===== src/rtl/mips_irq_pkg.sv =====
// mips_irq_pkg: shared constants for the interrupt controller.
//   - Register offsets within the 32-byte window.
//   - TCTRL bit positions.
//   - CAUSE valid bit position.
//   - Helper that gives the pending/mask index of the internal timer source.
package mips_irq_pkg;

    typedef enum logic [4:0] {
        OfsStatus = 5'h00,
        OfsMask   = 5'h04,
        OfsClear  = 5'h08,
        OfsCause  = 5'h0C,
        OfsTload  = 5'h10,
        OfsTctrl  = 5'h14,
        OfsTcount = 5'h18
    } reg_ofs_e;

    localparam int unsigned TCTRL_EN_BIT    = 0;
    localparam int unsigned TCTRL_AR_BIT    = 1;
    localparam int unsigned CAUSE_VALID_BIT = 31;

    // The timer sits directly above the external lines, so it is always the
    // lowest-priority source.
    function automatic int unsigned timer_src_idx(input int unsigned n_ext);
        return n_ext;
    endfunction

endpackage


===== src/rtl/irq_sync.sv =====
// irq_sync: synchronizer and rising-edge detector for one external interrupt line.
//   clk     in   system clock
//   rst     in   asynchronous active-high reset
//   async_i in   raw asynchronous interrupt line
//   rise_o  out  one-cycle pulse when a synchronized 0->1 transition is seen
module irq_sync (
    input  logic clk,
    input  logic rst,
    input  logic async_i,
    output logic rise_o
);

    logic       s1_q, s2_q, s3_q;
    // Tracks which stages hold samples taken since reset release. Without it a
    // line held high through reset would look like a fresh rising edge.
    logic [2:0] fill_q;

    always_ff @(posedge clk or posedge rst) begin
        if (rst) begin
            s1_q   <= 1'b0;
            s2_q   <= 1'b0;
            s3_q   <= 1'b0;
            fill_q <= 3'b000;
        end else begin
            s1_q   <= async_i;
            s2_q   <= s1_q;
            s3_q   <= s2_q;
            fill_q <= {fill_q[1:0], 1'b1};
        end
    end

    assign rise_o = s2_q & ~s3_q & fill_q[2];

endmodule


===== src/rtl/irq_ctrl.sv =====
// irq_ctrl: memory-mapped interrupt controller with an internal down-counting timer.
//   clk         in   system clock, all state on rising edge
//   rst         in   asynchronous active-high reset
//   irq_src     in   N_EXT raw external lines, rising-edge triggered
//   mem_ren     in   data-bus read strobe
//   mem_wen     in   data-bus write strobe
//   mem_addr    in   data-bus byte address
//   mem_dout    in   data-bus write data
//   sel         out  address falls in the 32-byte register window at BASE
//   rdata       out  register read data (0 unless sel && mem_ren)
//   interrupter out  registered level interrupt = |(pending & MASK)
// Sources: bits [N_EXT-1:0] external, bit N_EXT timer; lowest index has priority.
module irq_ctrl
    import mips_irq_pkg::*;
#(
    parameter logic [31:0] BASE  = 32'hFFFF_FF00,
    parameter int unsigned N_EXT = 4
) (
    input  logic             clk,
    input  logic             rst,
    input  logic [N_EXT-1:0] irq_src,
    input  logic             mem_ren,
    input  logic             mem_wen,
    input  logic [31:0]      mem_addr,
    input  logic [31:0]      mem_dout,
    output logic             sel,
    output logic [31:0]      rdata,
    output logic             interrupter
);

    localparam int unsigned TimerIdx = timer_src_idx(N_EXT);

    logic [N_EXT-1:0] ext_rise;
    logic [N_EXT:0]   pend_q, pend_d;
    logic [N_EXT:0]   mask_q, mask_d;
    logic [N_EXT:0]   set_vec, clr_vec, active;
    logic [31:0]      tload_q, tload_d;
    logic [31:0]      tcount_q, tcount_d;
    logic             en_q, en_d;
    logic             ar_q, ar_d;
    logic             irq_q, irq_d;
    logic             tfire;
    logic             cause_valid;
    logic [4:0]       cause_idx;
    logic [4:0]       offset;
    logic             wr_en, wr_mask, wr_clear, wr_tload, wr_tctrl;

    // irq_src only reaches pending through these flops, so there is no
    // combinational path to interrupter or rdata.
    for (genvar gi = 0; gi < N_EXT; gi++) begin : g_sync
        irq_sync u_sync (
            .clk     (clk),
            .rst     (rst),
            .async_i (irq_src[gi]),
            .rise_o  (ext_rise[gi])
        );
    end

    // Address decode
    assign sel      = (mem_addr[31:5] == BASE[31:5]);
    assign offset   = mem_addr[4:0];
    assign wr_en    = sel & mem_wen;
    assign wr_mask  = wr_en && (offset == OfsMask);
    assign wr_clear = wr_en && (offset == OfsClear);
    assign wr_tload = wr_en && (offset == OfsTload);
    assign wr_tctrl = wr_en && (offset == OfsTctrl);

    // Timer next state; bus writes are applied last so they override the count.
    always_comb begin
        tload_d  = tload_q;
        tcount_d = tcount_q;
        en_d     = en_q;
        ar_d     = ar_q;
        tfire    = 1'b0;
        if (en_q) begin
            if (tcount_q != 32'd0) begin
                tcount_d = tcount_q - 32'd1;
            end else begin
                tfire = 1'b1;
                if (ar_q) begin
                    tcount_d = tload_q;
                end else begin
                    en_d = 1'b0;
                end
            end
        end
        if (wr_tload) begin
            tload_d  = mem_dout;
            tcount_d = mem_dout;
        end
        if (wr_tctrl) begin
            en_d = mem_dout[TCTRL_EN_BIT];
            ar_d = mem_dout[TCTRL_AR_BIT];
        end
    end

    // Pending / mask next state; a new event beats a same-cycle clear.
    always_comb begin
        set_vec                = '0;
        set_vec[N_EXT-1:0]     = ext_rise;
        set_vec[TimerIdx]      = tfire;
        clr_vec                = wr_clear ? mem_dout[N_EXT:0] : '0;
        pend_d                 = (pend_q & ~clr_vec) | set_vec;
        mask_d                 = wr_mask ? mem_dout[N_EXT:0] : mask_q;
        irq_d                  = |(pend_q & mask_q);
    end

    always_ff @(posedge clk or posedge rst) begin
        if (rst) begin
            pend_q   <= '0;
            mask_q   <= '0;
            tload_q  <= 32'd0;
            tcount_q <= 32'd0;
            en_q     <= 1'b0;
            ar_q     <= 1'b0;
            irq_q    <= 1'b0;
        end else begin
            pend_q   <= pend_d;
            mask_q   <= mask_d;
            tload_q  <= tload_d;
            tcount_q <= tcount_d;
            en_q     <= en_d;
            ar_q     <= ar_d;
            irq_q    <= irq_d;
        end
    end

    assign interrupter = irq_q;

    // Highest-priority active source: scan downward so the lowest index wins.
    always_comb begin
        active      = pend_q & mask_q;
        cause_valid = |active;
        cause_idx   = 5'd0;
        for (int i = int'(N_EXT); i >= 0; i--) begin
            if (active[i]) begin
                cause_idx = 5'(i);
            end
        end
    end

    always_comb begin
        rdata = 32'd0;
        if (sel && mem_ren) begin
            case (offset)
                OfsStatus: rdata = 32'(pend_q);
                OfsMask:   rdata = 32'(mask_q);
                OfsCause: begin
                    rdata[CAUSE_VALID_BIT] = cause_valid;
                    rdata[4:0]             = cause_idx;
                end
                OfsTload:  rdata = tload_q;
                OfsTctrl: begin
                    rdata[TCTRL_EN_BIT] = en_q;
                    rdata[TCTRL_AR_BIT] = ar_q;
                end
                OfsTcount: rdata = tcount_q;
                default:   rdata = 32'd0;
            endcase
        end
    end

endmodule


===== config.mk =====
export PLATFORM = ihp-sg13g2
export DESIGN_NAME = irq_ctrl
export DESIGN_NICKNAME = d
export VERILOG_FILES = /design/src/rtl/mips_irq_pkg.sv /design/src/rtl/irq_sync.sv /design/src/rtl/irq_ctrl.sv
export SDC_FILE = /design/constraint.sdc
export NUM_CORES = 1
export LEC_CHECK = 0
export BUFFER_PORTS_ARGS = -buffer_cell sg13g2_buf_2
export CAP_MARGIN = 20
export CELL_PAD_IN_SITES_DETAIL_PLACEMENT = 1
export CELL_PAD_IN_SITES_GLOBAL_PLACEMENT = 1
export CORE_MARGIN = 17
export CORE_UTILIZATION = 44
export DETAILED_ROUTE_END_ITERATION = 10
export GPL_TIMING_DRIVEN = 0
export HOLD_SLACK_MARGIN = 0.1
export PLACE_DENSITY = 0.8
export SLEW_MARGIN = 20
export SYNTH_ARGS = -nofsm -noshare
export SYNTH_HDL_FRONTEND = slang
export SYNTH_SLANG_ARGS = --single-unit

===== constraint.sdc =====
create_clock -name clk -period 2.6 [get_ports clk]
set_input_delay 0.13 -clock clk [delete_from_list [all_inputs] [get_ports clk]]
set_output_delay 0.13 -clock clk [all_outputs]
set_load 0.01 [all_outputs]

-- Word-level counts from Yosys, hierarchy flattened
Cells that the tools add are included.
- $add $sub $neg: 1
- eq/ne operators: 7
- mux-type cells: 21
- bitwise gates (word level): 17
- reduce and logical (&&, ||, !) cells: 11
- operators by type and width (cell ; number):
    two-way mux 32 bit ; 5
    case mux 26 bit (2 select lines) ; 1
    nonzero test 32 bit ; 1
    subtractor 32 x 1 -> 32 bit, second input constant ; 1
    equality test 27 bit, second input constant ; 1
    two-way mux 5 bit ; 5
    equality test 5 bit, second input constant ; 3
    case mux 3 bit (5 select lines) ; 1
    case mux 2 bit (6 select lines) ; 1
    bitwise AND 5 bit ; 2
    equality test 5 x 4 -> 1 bit, second input constant ; 2
    bitwise AND 1 bit ; 9
    two-way mux 1 bit ; 6
    equality test 5 x 3 -> 1 bit, second input constant ; 1
    logical AND 1 bit ; 5
    zero test 5 bit ; 1
    inverter 5 bit ; 1
    OR 5 bit ; 1
    OR reduction 5 bit ; 1
    inverter 1 bit ; 4
    two-way mux 3 bit ; 1
    case mux 1 bit (3 select lines) ; 1
    nonzero test 3 bit ; 1
    AND reduction 2 bit ; 1
    nonzero test 2 bit ; 1
- bits in registers: 101
- output and inout bits: 34
- logic and storage cells: 80

-- Depth between registers and ports, before layout
- word-level depth: 8
- mapped depth: 10

-- Modules after synthesis
From an unflattened synthesis, not the netlist that was laid out.
- cells, all modules: 591
- area, all modules: 9672.5 um2
- by module, submodules not included (module ; times used ; cells an instance ; area an instance (um2)):
    irq_ctrl ; 1 ; 551 ; 8366.2
    irq_sync ; 4 ; 10 ; 326.6

-- Worst setup path after synthesis
OpenSTA, ideal clock, no wires.
- kind: register -> register
- start: register tcount_q[3]
- end: register tcount_q[0]
- setup time: 122 ps
- arrival: 1254 ps
- data required time: 2478 ps
- path slack: 1224 ps
- cell stages (with the launch flop): 10
- cells stage by stage: dfrbpq_1 > or4_1 > buf_1 > or3_1 > buf_4 > nor3_2 > buf_8 > a21oi_1 > mux2_1 > mux2_1
- word-level cells in the longest chain between the ends: 4
- ends and longest elaborated chain (element ; line ; RTL):
    start: declaration ; irq_ctrl.sv:38 ; logic [31:0] tcount_q, tcount_d;
    start signal: assignment ; irq_ctrl.sv:121 ; tcount_q <= tcount_d;
    nonzero test 32 bit * ; irq_ctrl.sv:76 ; if (tcount_q != 32'd0) begin
    two-way mux 32 bit ; irq_ctrl.sv:76 ;
    two-way mux 32 bit ; irq_ctrl.sv:75 ; if (en_q) begin
    two-way mux 32 bit ; irq_ctrl.sv:87 ; if (wr_tload) begin
Every way passes the cells marked *; elsewhere a longest branch is shown, timed or not. The select of a mux whose other input is x is not followed.
A chain may end at the register's enable or synchronous reset.

-- Worst setup path in the final report
- start: register tcount_q[9]
- end: register tcount_q[17]
- word-level cells in the longest chain between the ends: 4
- ends and longest elaborated chain (element ; line):
    subtractor 32 x 1 -> 32 bit / nonzero test 32 bit (equally long branches) ; irq_ctrl.sv:77, irq_ctrl.sv:76
    two-way mux 32 bit ; irq_ctrl.sv:76
    two-way mux 32 bit ; irq_ctrl.sv:75
    two-way mux 32 bit ; irq_ctrl.sv:87
Parallel ways exist; a longest one is shown, timed or not. The select of a mux whose other input is x is not followed.

==> metrics.csv <==
stage,metric,value,unit
timing,tightest_slew,0.3827,ns
power_and_ir_drop,power_leakage,554.9,nW
status,status,"finished, violations left",
clock_tree,cts_buffer_depth,2,
critical_path,timing_worst_setup_path_type,register to register,
power_and_ir_drop,power_density,276.6,mW/mm2
floorplanning,fp.dieArea,0.03259,mm2
timing,hold_ws,0.1950,ns
placement,dp_hpwl,21.14,mm
global_route,grt_overflow,0,
route,drc_errors,0,
timing,setup_viol_count_final,0,
synth,ys_warn_count,1,
synth,ys_ff_latch,92,
clock_tree,insertion_delay,0.30,ns
critical_path,crit_fanout,8,
layout,drive_gt1_frac,0.1901,
route,drtPass1Iterations,5,
timing,period_share,0.9397,
synth,synth_area,0.009446,mm2
layout,nFillCells,1420,
placement,port_buffers,103,
placement,routabilityCongestion,0.5892,
synth,synthFlopType,dfrbpq_1,
critical_path,critPathLaunch,tcount_q[9],
floorplanning,nWellTaps,0,
clock_tree,root_buffer,buf_8,
route,avgRoutedWirePerCell,33.86,um
synth,synth.most_common_cell,dfrbpq_1,
floorplanning,die_w,180.5,um
synth,synth_area_leader_cell,dfrbpq_1,
synth,yosys.cell_types.count,33,
layout,area_growth,28.12,%
power_and_ir_drop,peakVddDrop,4.012,mV
floorplanning,row_count,38,
timing,hold_viol_final,0,
synth,yosysTopAreaCellShare,0.4772,
timing,fmax,0.4093,GHz
route,ant_nets,0,
timing,maxSlewHeadroom,0.8474,
timing,drv_slew,0,
hold_path,min_from,g_sync[3].u_sync.fill_q[0],
hold_path,hp-class,register to register,
critical_path,cp-start-kind,register,
critical_path,arrival,2.62,ns
timing,fanout_violations,1,
synth,syn_area_per_cell,15.74,um2
clock_tree,numClockSinks,92,
floorplanning,die_h,180.5,um
synth,ys_top_cells_by_count,"dfrbpq_1, nand2_1, o21ai_1",
global_route,antenna_found_initial,0,
synth,ys_seq_area_frac,0.4772,
layout,diodes,0,
timing,period_minus_slack,2.443,ns
floorplanning,start_util,0.4507,
clock_tree,htreeDepth,4,
layout,finish.utilization,0.5774,
route,totalWireLength,27.43,mm
clock_tree,clk_pin_slew,0.03,ns
synth,syn_nets,672,
global_route,grt_pass1_wl,41.67,mm
synth,synth_cells,600,
status,failed_checks,max-fanout violations,
timing,fin_setup_tns,0,ns
global_route,grt_pass1_vias,5520,
route,routed_via_density,6.704,
global_route,grt_max_degree,17,
layout,final_nets,880,
route,dr.first_iter.drc_count,318,
clock_tree,numCtsBuffers,17,
synth,synth_area_leaders,"dfrbpq_1, a22oi_1, o21ai_1",
critical_path,worstSetupEndpointType,register,
floorplanning,fp.coreArea,0.02096,mm2
placement,dp_slack,0.2045,ns
critical_path,crit_required,2.78,ns
global_route,grt_use_total,0.1135,
timing,rsz0062_at_grt,no,
timing,setup_slack,0.1568,ns
run,drv_cap,0,
critical_path,timing.rr.start,tcount_q[9],
timing,fin_skew,0.007873,ns
clock_tree,cts_tree,built,
floorplanning,ios,106,
route,num_vias,5430,
-- per-layer routing --
layer | vias to the layer above | track usage | routed length [um]
Metal1 | 2630 | - | -
Metal2 | 2639 | 0.2996 | 14560
Metal3 | 161 | 0.1660 | 11700
Metal4 | 0 | 0.005213 | 1172
Metal5 | - | 0 | 0
-- path summary, 6_finish.rpt --
kind	to	depth (start not counted)	slack [ns]
worst max-delay path	tcount_q[17]	14	0.16
worst min register to register	g_sync[3].u_sync.fill_q[1]	0	0.19
max in group asynchronous	pend_q[2]	7	1.60
worst min-delay path	g_sync[3].u_sync.fill_q[1]	0	0.19
worst max register to register	tcount_q[17]	14	0.16
min in group asynchronous	tload_q[5]	4	0.32
-- critical path, cell delays in order, from the launching register on --
cell      delay, ns
dfrbpq_1       0.17
buf_4          0.07
buf_1          0.15
nor4_2         0.24
nand4_1        0.23
buf_4          0.14
buf_1          0.17
nor3_2         0.14
buf_8          0.12
buf_1          0.24
buf_8          0.15
buf_1          0.22
nand2_1        0.11
a22oi_1        0.10
o21ai_1        0.07
-- cells in the final DEF (no fill, tap or decap), drive strengths merged, types with 15 or more instances in the layout --
master	count
nand2b	18
nor4	19
dfrbpq	92
a21oi	31
inv	44
nor2	49
mux2	26
dlygate4sd3	36
nor3	18
buf	215
a22oi	52
o21ai	58
nand2	59
nor2b	15
-- flip-flops by register name, indices dropped and copies added, names as in the netlist --
register and flops:
tcount_q 32, tload_q 32, mask_q 5, pend_q 5, g_sync.u_sync.s1_q 4, g_sync.u_sync.s2_q 4
g_sync.u_sync.s3_q 4, g_sync.u_sync.fill_q 3, ar_q 1, en_q 1, interrupter 1
-- logic make-up (layout without fill, tap and decap cells) --
group	after synthesis	after routing	synth area share
compound gates	151	151	0.1602
xor+xnor	1	1	0.001537
buf+inv	85	295	0.07070
flops	92	92	0.4772
mux	26	26	0.04995
other cells	1	1	0.0007685
simple gates	244	244	0.2396
-- what timing repair did --
action,in CTS,in global routing
gates resized for setup,0,0
hold buffers,36,0
hold endpoints to repair,79,0
setup endpoints to repair,0,7
setup buffers,0,1
-- per-stage QoR --
step                      std cells  power [mW]  area (um2)
final                           810       3.347       12100
after CTS                       809       3.360       12090
after floorplan                 600       1.897        9446
after detailed placement        752       1.956       10740
after global routing            810       3.426       12100
after global placement          703       1.953       10380
-- where the power goes --
group | switching, mW | internal, mW | total (mW)
combinational | 0.0619 | 0.0719 | 0.134
sequential | 0.00263 | 1.84 | 1.84
clock | 0.447 | 0.926 | 1.37
total | 0.512 | 2.83 | 3.35
-- cell type report --
class,instances,area [um2],share of cell area
plain buffers,45,450.0,0.03718
clock inverters,4,21.77,0.001799
clock buffers,17,749.3,0.06192
flip-flops and latches,92,4507,0.3724
inverters,40,217.7,0.01799
tie cells,1,7.258,0.0005997
repair buffers,189,1885,0.1558
multi-input cells,422,4264,0.3523
No activity file was read; power rests on OpenSTA's default activity.
